File: src/rtl/l1a_check_sequencer.sv
// Sequencer for the 16-ADC L1A alignment checker: arm, check, result, holdoff.
// Define L1A_CHK_TIMEOUT_EN to enable the CHECK-state timeout and its statistics.
module l1a_check_sequencer #(
   parameter int NUM_ADC        = 16,
   parameter int TIMEOUT_CYCLES = 4096,
   parameter int HOLDOFF_CYCLES = 8,
   parameter int CNT_W          = 16
) (
   input  logic               clk,
   input  logic               reset,
   input  logic               run_en,
   input  logic               clear_stats,
   input  logic [NUM_ADC-1:0] trig_in,
   input  logic               one_adc_finish_check,
   input  logic               L1A_align,
   input  logic [NUM_ADC-1:0] error,
   output logic               chk_reset,
   output logic               check_in_progress,
   output logic [NUM_ADC-1:0] start_check,
   output logic               busy,
   output logic               result_valid,
   output logic               result_ok,
   output logic               result_timeout,
   output logic [NUM_ADC-1:0] result_error,
   output logic [CNT_W-1:0]   check_count,
   output logic [CNT_W-1:0]   fail_count,
   output logic [CNT_W-1:0]   timeout_count,
   output logic               sticky_fail
);

   typedef enum logic [2:0] {
      IDLE,
      ARM,
      WAIT_TRIG,
      CHECK,
      DONE,
      HOLDOFF
   } state_t;

   localparam logic [7:0] HOLD_LAST = 8'(HOLDOFF_CYCLES - 1);

   state_t     state;
   logic [4:0] fin_cnt;
   logic [4:0] fin_next;
   logic [7:0] hold_cnt;
   logic       align_q;
   logic       align_now;
   logic       all_done;
   logic       tmo_hit;
   logic       done_evt;
   logic       ok_now;
   logic       unused_trig;

   assign unused_trig = ^trig_in[NUM_ADC-1:1];

`ifdef L1A_CHK_TIMEOUT_EN
   localparam logic [15:0] TMO_LAST = 16'(TIMEOUT_CYCLES - 1);

   logic [15:0]      tmo_cnt;
   logic             res_tmo_q;
   logic [CNT_W-1:0] tmo_count_q;

   assign tmo_hit        = (tmo_cnt == TMO_LAST);
   assign result_timeout = res_tmo_q;
   assign timeout_count  = tmo_count_q;
`else
   localparam int unused_tmo = TIMEOUT_CYCLES;

   assign tmo_hit        = 1'b0;
   assign result_timeout = 1'b0;
   assign timeout_count  = '0;
`endif

   function automatic logic [CNT_W-1:0] sat_inc(
      input logic [CNT_W-1:0] v
   );
      return (&v) ? v : v + {{(CNT_W-1){1'b0}}, 1'b1};
   endfunction

   // A finish pulse on the expiry cycle counts before the timeout.
   always_comb begin
      fin_next  = fin_cnt + 5'(one_adc_finish_check);
      all_done  = (fin_next == 5'd16);
      align_now = align_q | L1A_align;
      ok_now    = align_now & all_done;
      done_evt  = (state == CHECK) && run_en
                  && (all_done || tmo_hit);
   end

   always_ff @(posedge clk or negedge reset) begin
      if (!reset) begin
         state             <= IDLE;
         fin_cnt           <= '0;
         hold_cnt          <= '0;
         align_q           <= 1'b0;
         chk_reset         <= 1'b1;
         check_in_progress <= 1'b0;
         start_check       <= '0;
         busy              <= 1'b0;
         result_valid      <= 1'b0;
         result_ok         <= 1'b0;
         result_error      <= '0;
`ifdef L1A_CHK_TIMEOUT_EN
         tmo_cnt           <= '0;
         res_tmo_q         <= 1'b0;
`endif
      end else begin
         result_valid <= 1'b0;
         unique case (state)
            IDLE: begin
               if (run_en) begin
                  state <= ARM;
                  busy  <= 1'b1;
               end
            end
            ARM: begin
               fin_cnt           <= '0;
               align_q           <= 1'b0;
`ifdef L1A_CHK_TIMEOUT_EN
               tmo_cnt           <= '0;
`endif
               state             <= WAIT_TRIG;
               chk_reset         <= 1'b0;
               check_in_progress <= 1'b1;
               start_check       <= '1;
            end
            WAIT_TRIG: begin
               if (!run_en) begin
                  state             <= IDLE;
                  busy              <= 1'b0;
                  chk_reset         <= 1'b1;
                  check_in_progress <= 1'b0;
                  start_check       <= '0;
               end else if (trig_in[0]) begin
                  state   <= CHECK;
                  fin_cnt <= fin_next;
               end
            end
            CHECK: begin
               if (!run_en) begin
                  state             <= IDLE;
                  busy              <= 1'b0;
                  chk_reset         <= 1'b1;
                  check_in_progress <= 1'b0;
                  start_check       <= '0;
               end else begin
                  fin_cnt <= fin_next;
                  align_q <= align_now;
`ifdef L1A_CHK_TIMEOUT_EN
                  tmo_cnt <= tmo_cnt + 16'd1;
`endif
                  if (all_done || tmo_hit) begin
                     state             <= DONE;
                     result_valid      <= 1'b1;
                     result_ok         <= ok_now;
                     result_error      <= error;
`ifdef L1A_CHK_TIMEOUT_EN
                     res_tmo_q         <= ~all_done;
`endif
                     chk_reset         <= 1'b1;
                     check_in_progress <= 1'b0;
                     start_check       <= '0;
                  end
               end
            end
            DONE: begin
               state    <= HOLDOFF;
               hold_cnt <= '0;
            end
            HOLDOFF: begin
               if (hold_cnt == HOLD_LAST) begin
                  if (run_en) begin
                     state <= ARM;
                  end else begin
                     state <= IDLE;
                     busy  <= 1'b0;
                  end
               end else begin
                  hold_cnt <= hold_cnt + 8'd1;
               end
            end
            default: begin
               state <= IDLE;
               busy  <= 1'b0;
            end
         endcase
      end
   end

   // Statistics: clear_stats has priority over a coincident completion.
   always_ff @(posedge clk or negedge reset) begin
      if (!reset) begin
         check_count <= '0;
         fail_count  <= '0;
         sticky_fail <= 1'b0;
`ifdef L1A_CHK_TIMEOUT_EN
         tmo_count_q <= '0;
`endif
      end else if (clear_stats) begin
         check_count <= '0;
         fail_count  <= '0;
         sticky_fail <= 1'b0;
`ifdef L1A_CHK_TIMEOUT_EN
         tmo_count_q <= '0;
`endif
      end else if (done_evt) begin
         check_count <= sat_inc(check_count);
         if (!ok_now) begin
            fail_count  <= sat_inc(fail_count);
            sticky_fail <= 1'b1;
         end
`ifdef L1A_CHK_TIMEOUT_EN
         if (!all_done) begin
            tmo_count_q <= sat_inc(tmo_count_q);
         end
`endif
      end
   end

endmodule
File: config.mk
export PLATFORM = asap7
export DESIGN_NAME = l1a_check_sequencer
export DESIGN_NICKNAME = d
export VERILOG_FILES = /design/src/rtl/l1a_check_sequencer.sv
export SDC_FILE = /design/constraint.sdc
export NUM_CORES = 1
export LEC_CHECK = 0
export BUFFER_PORTS_ARGS = -buffer_cell BUFx2_ASAP7_75t_R
export CAP_MARGIN = 20
export CELL_PAD_IN_SITES_DETAIL_PLACEMENT = 1
export CELL_PAD_IN_SITES_GLOBAL_PLACEMENT = 1
export CORE_ASPECT_RATIO = 1.5
export CORE_MARGIN = 2
export CORE_UTILIZATION = 43
export CORNER = TC
export CTS_CLUSTER_DIAMETER = 50
export CTS_CLUSTER_SIZE = 24
export DETAILED_ROUTE_END_ITERATION = 12
export PLACE_DENSITY_LB_ADDON = 0.2
export SLEW_MARGIN = 20
export SYNTH_ARGS = -nofsm -noshare
export SYNTH_HDL_FRONTEND = slang
export SYNTH_SLANG_ARGS = --single-unit
File: constraint.sdc
# times in ps, capacitances in fF
create_clock -name clk -period 380 [get_ports clk]
set_input_delay 19 -clock clk [delete_from_list [all_inputs] [get_ports clk]]
set_output_delay 19 -clock clk [all_outputs]
set_load 5 [all_outputs]
File: asap7_excerpts/config.mk
# Some lines of asap7/config.mk
# A value set with ?= is a default, which the design's own settings replace.
export DONT_USE_CELLS          = *x1p*_ASAP7* *xp*_ASAP7*
export DONT_USE_CELLS          += SDF* ICG*
export PLACE_DENSITY ?= 0.60
export MIN_ROUTING_LAYER       ?= M2
export MIN_CLK_ROUTING_LAYER   ?= M4
export MAX_ROUTING_LAYER       ?= M7
File: asap7_excerpts/tech.lef
# Some lines of asap7/lef/asap7_tech_1x_201209.lef
LAYER M1
  TYPE ROUTING ;
  DIRECTION VERTICAL ;
  PITCH 0.036 ;
  WIDTH 0.018 ;
END M1
LAYER M2
  TYPE ROUTING ;
  DIRECTION HORIZONTAL ;
  WIDTH 0.018 ;
  PITCH 0.045 0.036 ;
END M2
LAYER M3
  TYPE ROUTING ;
  DIRECTION VERTICAL ;
  PITCH 0.036 ;
  WIDTH 0.018 ;
END M3
LAYER M4
  TYPE ROUTING ;
  DIRECTION HORIZONTAL ;
  PITCH 0.048 ;
  WIDTH 0.024 ;
END M4
LAYER M5
  TYPE ROUTING ;
  DIRECTION VERTICAL ;
  PITCH 0.048 ;
  WIDTH 0.024 ;
END M5
LAYER M6
  TYPE ROUTING ;
  DIRECTION HORIZONTAL ;
  PITCH 0.064 ;
  WIDTH 0.032 ;
END M6
LAYER M7
  TYPE ROUTING ;
  DIRECTION VERTICAL ;
  PITCH 0.064 ;
  WIDTH 0.032 ;
  TYPE ROUTING ;
  DIRECTION VERTICAL ;
END M7
# Some lines of asap7/lef/asap7sc7p5t_28_R_1x_220121a.lef
SITE asap7sc7p5t
  CLASS CORE ;
  SIZE 0.054 BY 0.270 ;
END asap7sc7p5t
File: asap7_excerpts/setRC.tcl
# Some lines of asap7/setRC.tcl
# kohm/um and fF/um, for estimates until the routed wires are extracted.
set_layer_rc -layer M2 -resistance 4.62311E-02 -capacitance 1.84542E-01
set_layer_rc -layer M3 -resistance 3.63251E-02 -capacitance 1.53955E-01
set_layer_rc -layer M4 -resistance 2.03083E-02 -capacitance 1.89434E-01
set_layer_rc -layer M5 -resistance 1.93005E-02 -capacitance 1.71593E-01
set_layer_rc -layer M6 -resistance 1.18619E-02 -capacitance 1.76146E-01
set_layer_rc -layer M7 -resistance 1.25311E-02 -capacitance 1.47030E-01
set_wire_rc -signal -resistance 3.23151E-02 -capacitance 1.73323E-01
set_wire_rc -clock -resistance 5.13971E-02 -capacitance 1.44549E-01
File: asap7_excerpts/cells.lib
/* An excerpt, not the whole library; the values are those that the flow read. It holds, for a
   selection of cell families, the type with the most total area after synthesis (run 1). Some cells
   of the worst setup path after synthesis (run 1) are included. Some of that path's arcs have their
   delay table, in full. Further tables are examples, with their first few index points only. All
   files have the units and conditions of the first. Everything else is left out. */
/* asap7/lib/NLDM/asap7sc7p5t_INVBUF_RVT_TT_nldm_220122.lib.gz */
library (asap7sc7p5t_INVBUF_RVT_TT_nldm_211120) {
  delay_model : table_lookup;
  capacitive_load_unit (1,ff);
  leakage_power_unit : "1pW";
  time_unit : "1ps";
  voltage_unit : "1V";
  input_threshold_pct_fall : 50;
  input_threshold_pct_rise : 50;
  nom_temperature : 25;
  nom_voltage : 0.7;
  output_threshold_pct_fall : 50;
  output_threshold_pct_rise : 50;
  slew_lower_threshold_pct_fall : 10;
  slew_lower_threshold_pct_rise : 10;
  slew_upper_threshold_pct_fall : 90;
  slew_upper_threshold_pct_rise : 90;
  operating_conditions (PVT_0P7V_25C) {
    process : 1;
    temperature : 25;
    voltage : 0.7;
  }
  lu_table_template (delay_template_7x7_x1) {
    variable_1 : input_net_transition;
    variable_2 : total_output_net_capacitance;
  }
  cell (BUFx2_ASAP7_75t_R) {
    area : 0.0729;
    leakage_power () {
      value : 136.426;
    }
    pin (Y) {
      direction : output;
      function : "A";
    }
    pin (A) {
      direction : input;
      capacitance : 0.534279;
    }
  }
  cell (BUFx3_ASAP7_75t_R) {
    area : 0.08748;
    pin (Y) {
      direction : output;
      function : "A";
      timing () {
        related_pin : "A";
        timing_sense : positive_unate;
        timing_type : combinational;
        cell_fall (delay_template_7x7_x1) {
          index_1 ("5, 10, 20, 40, 80, 160, 320");
          index_2 ("1.44, 2.88, 5.76, 11.52, 23.04, 46.08, 92.16");
          values ( \
            "16.6395, 18.8667, 22.6254, 29.2754, 41.9648, 67.0208, 116.975", \
            "18.3329, 20.5664, 24.3236, 30.9962, 43.6936, 68.7655, 118.733", \
            "22.0225, 24.2364, 27.9728, 34.4761, 47.1618, 72.2073, 122.171", \
            "28.2286, 30.5576, 34.4179, 41.1153, 53.6814, 78.6843, 128.637", \
            "36.802, 39.3076, 43.3931, 50.3196, 63.009, 88.0221, 137.98", \
            "48.5232, 51.374, 55.7983, 62.9923, 75.8811, 100.929, 150.946", \
            "64.3952, 67.6884, 72.6856, 80.5673, 93.6845, 118.575, 168.232" \
          );
        }
      }
    }
    pin (A) {
      direction : input;
      capacitance : 0.62959;
    }
  }
  cell (INVx1_ASAP7_75t_R) {
    area : 0.04374;
    leakage_power () {
      value : 51.1588;
    }
    pin (Y) {
      direction : output;
      function : "!A";
    }
    pin (A) {
      direction : input;
      capacitance : 0.619928;
    }
  }
}
/* asap7/lib/NLDM/asap7sc7p5t_OA_RVT_TT_nldm_211120.lib.gz */
library (asap7sc7p5t_OA_RVT_TT_nldm_211120) {
  cell (OA21x2_ASAP7_75t_R) {
    area : 0.10206;
    leakage_power () {
      value : 177.822;
    }
    pin (Y) {
      direction : output;
      function : "(A1 * B) + (A2 * B)";
    }
    pin (A1) {
      direction : input;
      capacitance : 0.554684;
    }
    pin (A2) {
      direction : input;
      capacitance : 0.584891;
    }
    pin (B) {
      direction : input;
      capacitance : 0.572654;
    }
  }
}
/* asap7/lib/NLDM/asap7sc7p5t_SEQ_RVT_TT_nldm_220123.lib */
library (asap7sc7p5t_SEQ_RVT_TT_nldm_220123) {
  lu_table_template (delay_template_7x7) {
    variable_1 : input_net_transition;
    variable_2 : total_output_net_capacitance;
  }
  power_lut_template (passive_power_template_7x1) {
    variable_1 : input_transition_time;
  }
  cell (DFFASRHQNx1_ASAP7_75t_R) {
    area : 0.37908;
    leakage_power () {
      value : 288.555;
    }
    pin (QN) {
      direction : output;
      function : "IQN";
      timing () {
        related_pin : "CLK";
        timing_sense : non_unate;
        timing_type : rising_edge;
        cell_fall (delay_template_7x7) {
          index_1 ("5, 10, 20, 40, 80, 160, 320");
          index_2 ("0.72, 1.44, 2.88, 5.76, 11.52, 23.04, 46.08");
          values ( \
            "52.3163, 58.133, 67.2161, 80.6453, 102.26, 141.037, 216.121", \
            "54.0278, 59.8579, 68.9454, 82.3745, 103.994, 142.767, 217.848", \
            "57.3852, 63.2169, 72.3062, 85.7377, 107.359, 146.133, 221.215", \
            "63.0432, 68.8819, 77.9739, 91.4094, 113.046, 151.79, 226.828", \
            "71.2421, 77.1001, 86.1947, 99.6339, 121.274, 160.028, 235.072", \
            "82.509, 88.3227, 97.4044, 110.844, 132.466, 171.227, 246.26", \
            "97.6352, 103.419, 112.47, 125.896, 147.549, 186.348, 261.403" \
          );
        }
      }
    }
    pin (CLK) {
      direction : input;
      capacitance : 0.462899;
      internal_power () {
        when : "(!D * !RESETN * !SETN * !QN)";
        rise_power (passive_power_template_7x1) {
          index_1 ("5, 10");
          values ( \
            "0.267014, 0.264108" \
          );
        }
      }
    }
    pin (D) {
      direction : input;
      capacitance : 0.561679;
    }
    pin (RESETN) {
      direction : input;
      capacitance : 0.73979;
    }
    pin (SETN) {
      direction : input;
      capacitance : 1.07945;
    }
    ff (IQN,IQNN) {
      clear : "!SETN";
      clocked_on : "CLK";
      next_state : "!D";
      preset : "!RESETN";
    }
  }
}
After elaboration in Yosys (flattened, before gate mapping)
Index checks and enable logic that the tools add are counted.
W data, S select, Z words.
{"block": "op_classes", "n_addsub": 4, "n_eq_ne": 19, "muxes": 45, "bitwise_logic": 3, "reduce_logical": 21}
{"operator": "$mux W16", "n": 10}
{"operator": "$pmux W16 S3", "n": 1}
{"operator": "$add A16 B1 Y16 const B", "n": 2}
{"operator": "$reduce_and A16 Y1", "n": 2}
{"operator": "$ne A2 B2 Y1 const B", "n": 10}
{"operator": "$mux W3", "n": 6}
{"operator": "$pmux W3 S6", "n": 1}
{"operator": "$mux W1", "n": 17}
{"operator": "$pmux W8 S2", "n": 1}
{"operator": "$mux W5", "n": 3}
{"operator": "$pmux W5 S3", "n": 1}
{"operator": "$reduce_and A3 Y1", "n": 4}
{"operator": "$add A8 B1 Y8 const B", "n": 1}
{"operator": "$eq A8 B3 Y1 const B", "n": 1}
{"operator": "$mux W8", "n": 1}
{"operator": "$reduce_and A2 Y1", "n": 4}
{"operator": "$reduce_and A4 Y1", "n": 2}
{"operator": "$eq A3 B2 Y1 const B", "n": 2}
{"operator": "$eq A3 B3 Y1 const B", "n": 2}
{"operator": "$ne A3 B3 Y1 const B", "n": 2}
{"operator": "$pmux W1 S3", "n": 2}
{"operator": "$reduce_bool A2 Y1", "n": 3}
{"operator": "$add A5 B1 Y5", "n": 1}
{"operator": "$eq A5 B5 Y1 const B", "n": 1}
{"operator": "10 further kinds", "n": 12}
{"block": "totals", "regBits": 87, "in_bits": 38, "output_inout_bits": 87}

Longest topological paths before layout
Gate-level depths: netlist (run 1).
{"block": "logic_depth", "depth_word": 6, "ltp_mapped": 9}

Worst setup path after synthesis (run 1)
OpenSTA, ideal clock, no wires.
{"block": "synth_timing", "path_kind": "reg-to-reg", "startpoint": "register fin_cnt[1]", "endpoint": "register check_count[6]", "arrival_ps": 293.7, "t_required_ps": 353.2, "path_slack_ps": 59.5, "path_stages_with_launch": 8, "path_buffers": 2, "period_less_slack_ps": 320.5, "path_cell_list": "DFFASRHQNx1 > OR2x2 > OR5x1 > BUFx3 > AO21x2 > BUFx3 > OR5x1 > OAI21x1"}
{"block": "synth_via", "elab_chain_cells": 5}
{"element": "start, declared", "line": "43", "text": "logic [4:0] fin_cnt;"}
{"element": "start signal, assigned", "line": "136", "text": "fin_cnt <= fin_next;"}
{"element": "start signal, assigned", "line": "147", "text": "fin_cnt <= fin_next;"}
{"element": "$add A5 B1 Y5", "line": "82", "text": "fin_next = fin_cnt + 5'(one_adc_finish_check);"}
{"element": "$eq A5 B5 Y1", "line": "83", "text": "all_done = (fin_next == 5'd16);"}
{"element": "$logic_and A1 B1 Y1", "line": "87", "text": "&& (all_done || tmo_hit);"}
{"element": "$reduce_bool A2 Y1 (no source line)"}
{"element": "$reduce_and A2 Y1 (no source line)"}
{"element": "end signal, assigned", "line": "207", "text": "check_count <= sat_inc(check_count);"}
{"element": "end, declared", "line": "25", "text": "output logic [CNT_W-1:0] check_count,"}
Every way passes these cells.
A chain may end at the register's enable or synchronous reset.

Worst setup path after layout (run 1)
{"block": "layout_timing", "startpoint": "register fin_cnt[1]", "endpoint": "register check_count[9]"}
The elaborated chain is that of the path after synthesis.

The excerpt's cells in the synthesized netlist (run 1)
{"cell": "DFFASRHQNx1", "n": 71, "area_um2": 26.915}
{"cell": "OA21x2", "n": 35, "area_um2": 3.572}
{"cell": "BUFx2", "n": 47, "area_um2": 3.426}
{"cell": "INVx1", "n": 75, "area_um2": 3.280}
{"cell": "BUFx3", "n": 6, "area_um2": 0.525}
{"cell": "types not in the excerpt (32)", "n": 245, "area_um2": 25.850}
{"cell": "total", "n": 479, "area_um2": 63.569}

Slew, load and delay along the worst setup path after synthesis (run 1)
OpenSTA, ideal clock, no wires.
{"block": "synth_launch", "path_kind": "reg-to-reg", "launch_clk_at_ps": 0.0}
{"cell": "DFFASRHQNx1", "pins": "CLK->QN", "edges": "rise->fall", "in_slew_ps": 0.0, "fanout": 5, "load_fF": 3.26, "arc_delay_ps": 67.3, "out_arrival_ps": 67.3}
{"cell": "OR2x2", "pins": "A->Y", "edges": "fall->fall", "in_slew_ps": 40.6, "fanout": 2, "load_fF": 1.06, "arc_delay_ps": 31.1, "out_arrival_ps": 98.4}
{"cell": "OR5x1", "pins": "E->Y", "edges": "fall->fall", "in_slew_ps": 10.6, "fanout": 1, "load_fF": 0.63, "arc_delay_ps": 46.1, "out_arrival_ps": 144.4}
{"cell": "BUFx3", "pins": "A->Y", "edges": "fall->fall", "in_slew_ps": 15.7, "fanout": 6, "load_fF": 4.36, "arc_delay_ps": 24.6, "out_arrival_ps": 169.0}
{"cell": "AO21x2", "pins": "A2->Y", "edges": "fall->fall", "in_slew_ps": 14.5, "fanout": 9, "load_fF": 6.44, "arc_delay_ps": 36.7, "out_arrival_ps": 205.7}
{"cell": "BUFx3", "pins": "A->Y", "edges": "fall->fall", "in_slew_ps": 27.6, "fanout": 10, "load_fF": 5.14, "arc_delay_ps": 29.6, "out_arrival_ps": 235.3}
{"cell": "OR5x1", "pins": "C->Y", "edges": "fall->fall", "in_slew_ps": 16.5, "fanout": 1, "load_fF": 1.25, "arc_delay_ps": 48.8, "out_arrival_ps": 284.1}
{"cell": "OAI21x1", "pins": "B->Y", "edges": "fall->rise", "in_slew_ps": 20.4, "fanout": 1, "load_fF": 0.56, "arc_delay_ps": 9.6, "out_arrival_ps": 293.7}
{"block": "synth_capture", "arrival_ps": 293.7, "t_required_ps": 353.2, "path_slack_ps": 59.5}

==> impl_results.rst, run 1 <==
.. list-table::
   :header-rows: 1

   * - Metric
     - Value
   * - Period Utilization, post-route
     - 95.1%
   * - Total grt overflow
     - 0
   * - CTS tree
     - done
   * - Synth top area share
     - 42.3%
   * - DP Worst Slack
     - 8.89 ps
   * - Setup repair after global routing missed its margin
     - no
   * - CP dominant cell by count
     - OR2x2_ASAP7_75t_R
   * - Clock skew after layout
     - 4.70 ps
   * - Async SR Flop Fraction
     - 100%
   * - Final hold violations
     - 0
   * - Routed length per instance
     - 2.04 um
   * - Share of synthesized area occupied by flip-flops and latches
     - 42.3%
   * - Flip-flop and latch area
     - 26.9 um2
   * - Buffers and inverters on the worst path
     - 1
   * - Final std cells w/o fill
     - 764
   * - # diodes
     - 0
   * - Number of distinct library cell variants in the gate-level netlist after synthesis
     - 37
   * - Core footprint
     - 143 um2
   * - CTS sink count
     - 71
   * - Hold Crit Start
     - clear_stats
   * - Biggest area consumer among synthesized cells
     - DFFASRHQNx1_ASAP7_75t_R
   * - Critical Path Sink Type
     - flip-flop
   * - Die Span Y
     - 18.9 um
   * - CTS Buf Count
     - 9
   * - DRT iter0 DRCs
     - 120
   * - Slew @ Worst Pin
     - 164 ps
   * - Cell area after synthesis
     - 63.6 um2
   * - Quantity of I/O buffers inserted on ports
     - 92
   * - Max clock buf depth
     - 2
   * - Largest stage delay on the critical path
     - 78 ps
   * - Startpoint class of the critical path
     - flip-flop
   * - Max rail drop VDD
     - 2.82 mV
   * - Hold crit path type
     - input port to flip-flop
   * - Filler Cells Inserted
     - 1,077
   * - Setup Viol. Count Final
     - 0
   * - Placement Cell Area
     - about 74 um2
   * - Synth-to-Final Area Change
     - 22.2%
   * - Peak clock frequency supported by timing
     - 2770 MHz
   * - Clock H-tree levels
     - 3
   * - Layout net count
     - 689
   * - Capture endpoint of the worst hold path
     - check_count[15]
   * - Standard cell with the maximum stage delay on the critical path
     - DFFASRHQNx1_ASAP7_75t_R
   * - Crit path max-delay family
     - simple AND/OR/NAND/NOR gates
   * - Initial core utilization
     - 44.4%
   * - Cell Rows
     - 54
   * - Sum of M3 wire segment lengths after detailed routing
     - 825 um
   * - Worst flop-to-flop path endpoint
     - check_count[9]
   * - Total leakage power
     - 0.0587 uW
   * - DRC violations left
     - 0
   * - Global-route wire length before repair
     - 2500 um
   * - WP data required
     - 428 ps
   * - Die outline area
     - 263 um2
   * - Slew Viols, Final
     - 0
   * - Root buffer cell
     - BUFx4_ASAP7_75t_R
   * - Clock latency on the worst-skew pair
     - 64 ps
   * - Number of violations of the max-capacitance limit
     - 0
   * - Post-Synthesis Cells
     - 479
   * - Most used DFF post-synth
     - DFFASRHQNx1_ASAP7_75t_R
   * - Number of register bits inferred by synthesis
     - 71
   * - Mean number of vias per cell
     - 6.39
   * - Setup CP Type
     - flip-flop to flip-flop
   * - Leading cell types by total area after synthesis
     - DFFASRHQNx1_ASAP7_75t_R, OA21x2_ASAP7_75t_R, BUFx2_ASAP7_75t_R
   * - Wire length on M2
     - 548 um
   * - Pwr per Cell Area
     - 9440 nW/um2
   * - Vias
     - 4,884
   * - Depth of the worst register-to-register path
     - 6
   * - Worst slew margin relative to its limit
     - between 40% and 50%
   * - Final critical-path setup slack
     - 18.7 ps
   * - Final weighted congestion of routability-driven global placement
     - 0.520
   * - Total non-filler cell area in the finished layout
     - 77.7 um2
   * - Total Routing Usage GR
     - a little over 7%
   * - Total area of multi-input combinational cells
     - 28.8 um2
   * - Routed wire length on M4
     - between 100 and 150 um
   * - Via count of the first global-routing pass
     - 4,872
   * - Critical path peak fanout
     - 35
   * - Drt total wl
     - between 1500 and 2000 um
   * - Floorplan die width
     - 13.9 um
   * - Placed wire-length estimate
     - 1200 um
   * - Syn avg cell area
     - approximately 0.13 um2
   * - Count of synthesis-stage warnings from yosys
     - 1
   * - Number of cells on the worst hold path
     - 3
   * - Overall power of the completed layout
     - 734 uW
   * - Io pins
     - about 130
   * - Status
     - complete, no violations
   * - Layout cell share with drive strength beyond 1
     - 37.8%
   * - Logic depth of the worst setup path including buffers
     - 6
   * - Critical path cell sequence
     - OR2x2 > OR5x1 > AO21x2 > INVx6 > AND4x1 > OR2x2
   * - Arrival time at the worst endpoint
     - 409 ps
   * - Register-to-Register Setup Slack
     - approximately 19 ps
   * - Router iterations before antenna repair
     - 4
   * - Number of nets still failing antenna checks after routing
     - 0
   * - Final-layout setup total negative slack
     - 0 ps
   * - Clock-pin slew on the worst setup and hold paths
     - 25 ps
   * - Source of the worst register-to-register timing path
     - fin_cnt[1]
   * - Placed Cells incl. Taps
     - a little over 700
   * - Maximum number of pins on one net before global-route repair
     - 36
   * - Clock period minus final worst setup slack
     - 361 ps
[registers in the layout, indices dropped and copies added, names as in the netlist, 3 cells and up]
name / flops
state: 3
result_error: 16
fin_cnt: 5
fail_count: 16
hold_cnt: 8
check_count: 16
[cells by family (layout without fill, tap and decap cells)]
| group | after synthesis | in the layout | share of synthesized area (%) |
|---|---|---|---|
| simple gates | 157 | 157 | 23.7 |
| buf+inv | 132 | 223 | 12.2 |
| compound gates | 115 | 115 | 21.1 |
| flops | 71 | 71 | 42.3 |
| other cells | 2 | 88 | 0.138 |
| xor+xnor | 2 | 2 | 0.505 |
[per-layer routing]
metal / global-route usage (%) / share of wire (%)
M5: 2.08 / 3.2
M3: 15.5 / 53
M4: 3.09 / 8.6
M2: 13.7 / 35
M7: 0 / 0
M6: 0 / 0
[where the power goes]
part / internal [uW] / total (uW) / switching (uW)
registers: 204 / 236 / 32.3
clock network: 71.4 / 159 / 87.2
logic: 130 / 338 / 209
[synth_stat cells (all sizes together) (2+ instances only)]
cell       number
AND3           16
OR5            15
NAND3           2
AO22            2
OA211          14
AO221           2
AOI21           8
AO21           20
AOI211          9
NOR3            3
BUF            56
AND5            7
OR4             9
OR2            32
AND2            9
INV            76
OAI21          14
AO32            5
NOR2           21
OA21           35
AND4           11
OA31            2
OR3            25
NAND2           7
DFFASRHQN      71
XOR2            2
[final cells by class]
type / count / share of cell area, %
clock buffer: 11 / 1.71
clock inverter: 5 / 0.601
inverter: 76 / 4.37
multi-input combinational: 274 / 37.1
sequential: 71 / 34.6
tap: 108 / 4.05
tie: 88 / 4.95
timing repair buffer: 131 / 12.6
[worst reg2reg max path: cells and delay by family, from the launching register on]
family	cells	stage delay, ps
AND/OR/NAND/NOR	4	169
AO/OA/AOI/OAI	1	57
buffers and inverters	1	42
flip-flops	1	78
[worst max path at each step]
stage | start | to
after global routing | fin_cnt[1] | check_count[7]
after CTS | fin_cnt[1] | check_count[7]
after floorplan | fin_cnt[1] | check_count[6]
final | fin_cnt[1] | check_count[9]
after global placement | fin_cnt[1] | check_count[8]
after detailed placement | fin_cnt[1] | check_count[7]
[per-stage QoR]
step	utilization, %	hold slack, ps
5_1_grt	54.2	0.554
3_3_place_gp	51.5	49.1
3_5_place_dp	51.5	49.4
4_1_cts	54.0	0.994
6_report	54.2	1.81
2_1_floorplan	-	-7.67
[cell usage in the layout, fill, tap and decap left out, types with 3 or more instances in the layout]
cell,count
BUFx2_ASAP7_75t_R,116
INVx1_ASAP7_75t_R,75
DFFASRHQNx1_ASAP7_75t_R,71
TIEHIx1_ASAP7_75t_R,71
OA21x2_ASAP7_75t_R,35
OR2x2_ASAP7_75t_R,32
OR3x1_ASAP7_75t_R,25
NOR2x1_ASAP7_75t_R,21
AO21x1_ASAP7_75t_R,17
TIELOx1_ASAP7_75t_R,17
OR5x1_ASAP7_75t_R,15
AND3x1_ASAP7_75t_R,15
BUFx3_ASAP7_75t_R,15
OA211x2_ASAP7_75t_R,14
OAI21x1_ASAP7_75t_R,14
AND4x1_ASAP7_75t_R,11
OR4x1_ASAP7_75t_R,9
AOI211x1_ASAP7_75t_R,9
AND2x2_ASAP7_75t_R,9
BUFx4_ASAP7_75t_R,9
AOI21x1_ASAP7_75t_R,8
NAND2x1_ASAP7_75t_R,7
AND5x1_ASAP7_75t_R,7
AO32x1_ASAP7_75t_R,5
INVx4_ASAP7_75t_R,4
AO21x2_ASAP7_75t_R,3
NOR3x1_ASAP7_75t_R,3
[repair_timing]
item,4_1_cts,5_1_grt
hold buffers,24,0
endpoints found under the hold margin,57,0
setup buffers,0,3
setup endpoints to repair,0,6
gates resized for setup,0,2
Power figures use the tool's default switching activity.
==> run 2, diff against run 1 <==
- CORE_MARGIN: 2 -> 1.2
- MAX_ROUTING_LAYER: not set -> M5
==> run 2 against run 1 <==
Against the previous run:
- combinational power hardly changed
- clock power fell by 10%
- global-route usage grew 4.2 points
- via count is 1.0% higher
- power shrank 2.3%
- clock skew is 0.88 ps higher
- design area down 0.13%
- flip-flop and latch count unchanged
- highest routed layer unchanged
- die area decreased by 19%
- setup slack improved by 15 ps
- wire length shrank 3.5%
==> impl_results.rst, run 2 (synthesis gave the netlist of run 1 again) <==
.. list-table::
   :header-rows: 1

   * - Metric
     - Value
   * - Post-CTS Setup Repair Bufs
     - 0
   * - Buffers and inverters on the worst path
     - 1
   * - Period Utilization, post-route
     - 91.2%
   * - Peak clock frequency supported by timing
     - 2890 MHz
   * - Die Span Y
     - 17.3 um
   * - Quantity of I/O buffers inserted on ports
     - between 90 and 100
   * - Via count of the first global-routing pass
     - 4,989
   * - Cts repair resizes
     - 0
   * - Startpoint class of the critical path
     - flip-flop
   * - Layout cell share with drive strength beyond 1
     - 37.9%
   * - Depth of the worst register-to-register path
     - 6
   * - Arrival time at the worst endpoint
     - 394 ps
   * - Number of violations of the max-capacitance limit
     - 0
   * - Io pins
     - 125
   * - Placed wire-length estimate
     - 1100 um
   * - Initial core utilization
     - 44.1%
   * - Slew @ Worst Pin
     - 127 ps
   * - Router iterations before antenna repair
     - 4
   * - Standard cell with the maximum stage delay on the critical path
     - DFFASRHQNx1_ASAP7_75t_R
   * - Max rail drop VDD
     - 2.35 mV
   * - Slew Viols, Final
     - 0
   * - Logic depth of the worst setup path including buffers
     - 6
   * - Hold crit path type
     - input port to flip-flop
   * - Final weighted congestion of routability-driven global placement
     - 0.552
   * - Total grt overflow
     - 0
   * - DRT iter0 DRCs
     - between 100 and 150
   * - Final hold violations
     - 0
   * - CTS Buf Count
     - 9
   * - Global-route wire length before repair
     - around 2400 um
   * - Total non-filler cell area in the finished layout
     - 77.6 um2
   * - Clock-pin slew on the worst setup and hold paths
     - around 26 ps
   * - Worst hold slack
     - 3.93 ps
   * - Mean number of vias per cell
     - ~6.5
   * - Overall power of the completed layout
     - 716 uW
   * - Vias
     - 4,935
   * - Number of nets still failing antenna checks after routing
     - 0
   * - Critical path cell sequence
     - OR2x2 > OR5x1 > AO21x2 > INVx4 > AND4x1 > OR2x2
   * - Core footprint
     - about 140 um2
   * - Crit path max-delay family
     - simple AND/OR/NAND/NOR gates
   * - Clock period minus final worst setup slack
     - around 350 ps
   * - Filler Cells Inserted
     - 1,101
   * - Setup Viol. Count Final
     - 0
   * - Routed length per instance
     - roughly 2.0 um
   * - Total Routing Usage GR
     - about 11%
   * - Biggest regs
     - check_count: 16 flops, fail_count: 16 flops, result_error: 16 flops
   * - Die outline area
     - 213 um2
   * - CTS sink count
     - 71
   * - Placed Cells incl. Taps
     - 723
   * - Status
     - complete, no violations
   * - CTS tree
     - done
   * - Floorplan die width
     - 12.3 um
   * - Worst slew margin relative to its limit
     - 60.3%
   * - Clock H-tree levels
     - 3
   * - Number of cells on the worst hold path
     - 3
   * - Largest stage delay on the critical path
     - roughly 78 ps
   * - WP data required
     - ~430 ps
   * - Total leakage power
     - 0.0584 uW
   * - Commonest cells after routing, fill and taps aside
     - BUFx2_ASAP7_75t_R, INVx1_ASAP7_75t_R, DFFASRHQNx1_ASAP7_75t_R, TIEHIx1_ASAP7_75t_R, OA21x2_ASAP7_75t_R
   * - Setup CP Type
     - flip-flop to flip-flop
   * - Maximum number of pins on one net before global-route repair
     - 36
   * - Drt total wl
     - 1500 um
   * - Max clock buf depth
     - 2
   * - Layout net count
     - around 700
   * - # diodes
     - 0
   * - DRC violations left
     - 0
   * - Critical Path Sink Type
     - flip-flop
   * - Final std cells w/o fill
     - 765
   * - CP dominant cell by count
     - OR2x2_ASAP7_75t_R
   * - Clock skew after layout
     - 5.57 ps
   * - Placement Cell Area
     - between 70 and 80 um2
   * - Root buffer cell
     - BUFx4_ASAP7_75t_R
   * - Final-layout setup total negative slack
     - 0 ps
   * - Cell Rows
     - 54
   * - Critical path peak fanout
     - 35
   * - Pwr per Cell Area
     - 9230 nW/um2
   * - Synth-to-Final Area Change
     - 22.0%
   * - Setup repair after global routing missed its margin
     - no
   * - Most common cell after layout, fill and taps aside
     - BUFx2_ASAP7_75t_R
   * - Clock latency on the worst-skew pair
     - 65 ps
run 2: cell types whose count changed in the layout (fill, tap and decap cells not counted):
cell | previous run | this run
BUFx3_ASAP7_75t_R | 15 | 12
INVx5_ASAP7_75t_R | 0 | 2
BUFx10_ASAP7_75t_R | 2 | 0
INVx4_ASAP7_75t_R | 4 | 2
INVx3_ASAP7_75t_R | 0 | 2
BUFx6f_ASAP7_75t_R | 0 | 2
BUFx2_ASAP7_75t_R | 116 | 119
INVx6_ASAP7_75t_R | 2 | 1
run 2: through the flow:
stage	util, %	setup slack (ps)
floorplan	-	59.5
global placement	51.5	42.2
detailed placement	51.5	39.2
CTS	53.8	33.5
global route	53.8	18.7
finish	53.8	33.6
run 2: timing repair:
item	4_1_cts	5_1_grt
hold buffers	26	0
endpoints found under the hold margin	52	0
endpoints found under the setup margin	0	0
run 2: layout make-up:
| type | instances | area (um2) | share of cell area [%] |
|---|---|---|---|
| Multi-Input combinational cell | 274 | 28.8 | 37.1 |
| Inverter | 76 | 3.37 | 4.34 |
| Sequential cell | 71 | 26.9 | 34.7 |
| Clock inverter | 6 | 0.554 | 0.714 |
| Tap cell | 108 | 3.15 | 4.06 |
| Tie cell | 88 | 3.85 | 4.96 |
| Timing Repair Buffer | 132 | 9.94 | 12.8 |
| Clock buffer | 10 | 0.991 | 1.28 |
run 2: final timing paths:
path / start / endpoint / slack (ps)
min reg2reg: chk_reset / chk_reset / 62
max reg2reg: fin_cnt[1] / check_count[11] / 34
min: clear_stats / check_count[15] / 4
min in group asynchronous: reset / hold_cnt[1] / 13
max: fin_cnt[1] / check_count[11] / 34
max in group asynchronous: reset / fail_count[13] / 270
run 2: worst reg2reg max path: stages, from the launching register on:
cell and delay [ps]:
DFFASRHQNx1_ASAP7_75t_R 78, OR2x2_ASAP7_75t_R 32, OR5x1_ASAP7_75t_R 52, AO21x2_ASAP7_75t_R 52
INVx4_ASAP7_75t_R 52, AND4x1_ASAP7_75t_R 44, OR2x2_ASAP7_75t_R 20
run 2: where the power goes:
group / leakage, uW / switching, uW / internal, uW
Sequential: 0.0104 / 33.0 / 204
Clock: 0.00181 / 89.6 / 53.8
Combinational: 0.0462 / 205 / 130
Total: 0.0584 / 328 / 388
run 2: layer usage:
metal	routed length, um	GRT usage [%]	vias to the layer above	part of all wire (%)
M6	0	-	0	0
M7	0	-	-	0
M1	-	-	1879	-
M3	803	19.0	207	53
M5	62	3.02	0	4.1
M4	88	2.16	67	5.9
M2	548	17.7	2782	36
==> run 3, diff against run 2 <==
- RECOVER_POWER: not set -> 100
==> run 3 against run 2 <==
Against the previous run:
- power fell by 0.20%
- design area fell by 0.17%
- count of clock-buffer cells in the layout did not move
- cell count did not move
- first-iteration DRC count fell by 4.0%
- register-to-register slack barely moved
- worst hold slack improved by 0.53 ps
- clock skew barely moved
- flip-flop and latch count did not move
- maximum frequency rose by 0.16%
- utilization fell by 0.091 points
- sequential share of layout area rose by 0.059 points
- largest power group unchanged
==> impl_results.rst, run 3 (synthesis gave the netlist of run 1 again) <==
.. list-table::
   :header-rows: 1

   * - Metric
     - Value
   * - Max clock buf depth
     - 2
   * - Router iterations before antenna repair
     - 4
   * - Final-layout setup total negative slack
     - 0 ps
   * - Root buffer cell
     - BUFx4_ASAP7_75t_R
   * - Clock latency on the worst-skew pair
     - about 65 ps
   * - Worst hold slack
     - around 4.5 ps
   * - Final weighted congestion of routability-driven global placement
     - around 0.55
   * - Placed wire-length estimate
     - 1100 um
   * - Max rail drop VDD
     - approximately 2.3 mV
   * - Critical Path Sink Type
     - flip-flop
   * - Hold crit path type
     - input port to flip-flop
   * - Floorplan die width
     - 12.3 um
   * - Drt total wl
     - about 1500 um
   * - Setup CP Type
     - flip-flop to flip-flop
   * - Slew @ Worst Pin
     - 147 ps
   * - Clock period minus final worst setup slack
     - 346 ps
   * - Sequential power share
     - 33.1%
   * - Cts repair resizes
     - 0
   * - Critical path peak fanout
     - 35
   * - Arrival time at the worst endpoint
     - 393 ps
   * - Die outline area
     - between 200 and 250 um2
   * - Mean number of vias per cell
     - 6.42
   * - Clock skew after layout
     - between 5 and 6 ps
   * - Worst slew margin relative to its limit
     - a little over half
   * - Number of cells on the worst hold path
     - 3
   * - Quantity of I/O buffers inserted on ports
     - 92
   * - Commonest cells after routing, fill and taps aside
     - BUFx2_ASAP7_75t_R, INVx1_ASAP7_75t_R, DFFASRHQNx1_ASAP7_75t_R, TIEHIx1_ASAP7_75t_R, OA21x2_ASAP7_75t_R
   * - Switching part of the total power
     - between 40 and 50%
   * - Clock H-tree levels
     - 3
   * - Comb pwr share
     - roughly 47%
   * - Via count of the first global-routing pass
     - 4,989
   * - Layout cell share with drive strength beyond 1
     - 37.9%
   * - Maximum number of pins on one net before global-route repair
     - 36
   * - Number of nets still failing antenna checks after routing
     - 0
   * - CTS sink count
     - between 70 and 80
   * - Io pins
     - approximately 130
   * - Peak clock frequency supported by timing
     - ~2900 MHz
   * - WP data required
     - 427 ps
   * - Layout net count
     - 690
   * - # diodes
     - 0
   * - Total grt overflow
     - 0
   * - Core footprint
     - between 100 and 150 um2
   * - Net Switching
     - around 330 uW
   * - Setup repair after global routing missed its margin
     - no
   * - Most common cell after layout, fill and taps aside
     - BUFx2_ASAP7_75t_R
   * - Biggest regs
     - check_count: 16 flops, fail_count: 16 flops, result_error: 16 flops
   * - Number of violations of the max-capacitance limit
     - 0
   * - Power share of the clock group
     - 20.0%
   * - Total leakage power
     - 0.0579 uW
   * - Period Utilization, post-route
     - around 91%
   * - Slew Viols, Final
     - 0
   * - Total Routing Usage GR
     - 11.3%
   * - Startpoint class of the critical path
     - flip-flop
   * - Setup Viol. Count Final
     - 0
   * - Final hold violations
     - 0
   * - Vias
     - 4,911
   * - Pwr per Cell Area
     - 9230 nW/um2
   * - CTS tree
     - done
   * - Clock-pin slew on the worst setup and hold paths
     - 26 ps
   * - Synth-to-Final Area Change
     - 21.8%
   * - Depth of the worst register-to-register path
     - 6
   * - Global-route wire length before repair
     - 2450 um
   * - CTS Buf Count
     - 9
   * - DRC violations left
     - 0
   * - Initial core utilization
     - 44.1%
   * - Routed length per instance
     - 1.96 um
   * - Power Internal
     - 387 uW
   * - DRT iter0 DRCs
     - 121
   * - Die Span Y
     - 17.3 um
   * - Status
     - complete, no violations
   * - Cell Rows
     - 54
## run 3: changes by cell type in the layout (fill, tap and decap cells not counted)
cell | previous run | this run
BUFx3_ASAP7_75t_R | 12 | 3
BUFx2_ASAP7_75t_R | 119 | 128
## run 3: area by class of cell
| class | count | area [um2] |
|---|---|---|
| tie cells | 88 | 3.85 |
| fillers | 1105 | 66.6 |
| well taps | 108 | 3.15 |
| flip-flops and latches | 71 | 26.9 |
| repair buffers | 132 | 9.81 |
| multi-input cells | 274 | 28.8 |
| inverters | 76 | 3.37 |
| clock inverters | 6 | 0.554 |
| clock buffers | 10 | 0.991 |
## run 3: metrics by stage
stage                     utilization (%)  worst slack, ps  std cells  cell area, um2  total power [uW]
after global routing                 53.8             19.4        765            77.4               745
final                                53.8             34.2        765            77.4               715
after global placement               51.5             42.2        723            74.1               569
after floorplan                         -             59.5        565            67.3               520
after CTS                            53.8             33.5        765            77.6               721
after detailed placement             51.5             39.2        723            74.1               573
## run 3: critical path, cell delays in order (launching register included)
cell                     delay, ps
DFFASRHQNx1_ASAP7_75t_R         78
OR2x2_ASAP7_75t_R               32
OR5x1_ASAP7_75t_R               52
AO21x2_ASAP7_75t_R              51
INVx4_ASAP7_75t_R               49
AND4x1_ASAP7_75t_R              40
OR2x2_ASAP7_75t_R               20
## run 3: final timing paths
path                                   from               to  slack (ps)
worst max register to register   fin_cnt[1]  check_count[11]          34
worst min register to register    chk_reset        chk_reset          62
worst max-delay path             fin_cnt[1]  check_count[11]          34
worst min-delay path            clear_stats  check_count[15]           4
min in group asynchronous             reset      hold_cnt[1]          13
max in group asynchronous             reset   fail_count[13]         252
## run 3: what timing repair did
action	in CTS	in global routing
setup buffers	0	0
endpoints found under the hold margin	52	0
hold buffers	26	0
## run 3: power by group through the flow
| stage | Clock [uW] | Combinational [uW] | Sequential (uW) |
|---|---|---|---|
| after detailed placement | 0 | 330 | 242 |
| after floorplan | 0 | 286 | 234 |
| final | 143 | 335 | 237 |
| after global placement | 0 | 328 | 241 |
| after global routing | 152 | 351 | 241 |
| after CTS | 145 | 338 | 237 |
## run 3: per-layer routing
layer	wire length (um)	global-route usage [%]	vias up
M2	543	17.7	2761
M7	0	-	-
M5	62	3.02	0
M6	0	-	0
M4	91	2.16	65
M1	-	-	1879
M3	803	19.0	206
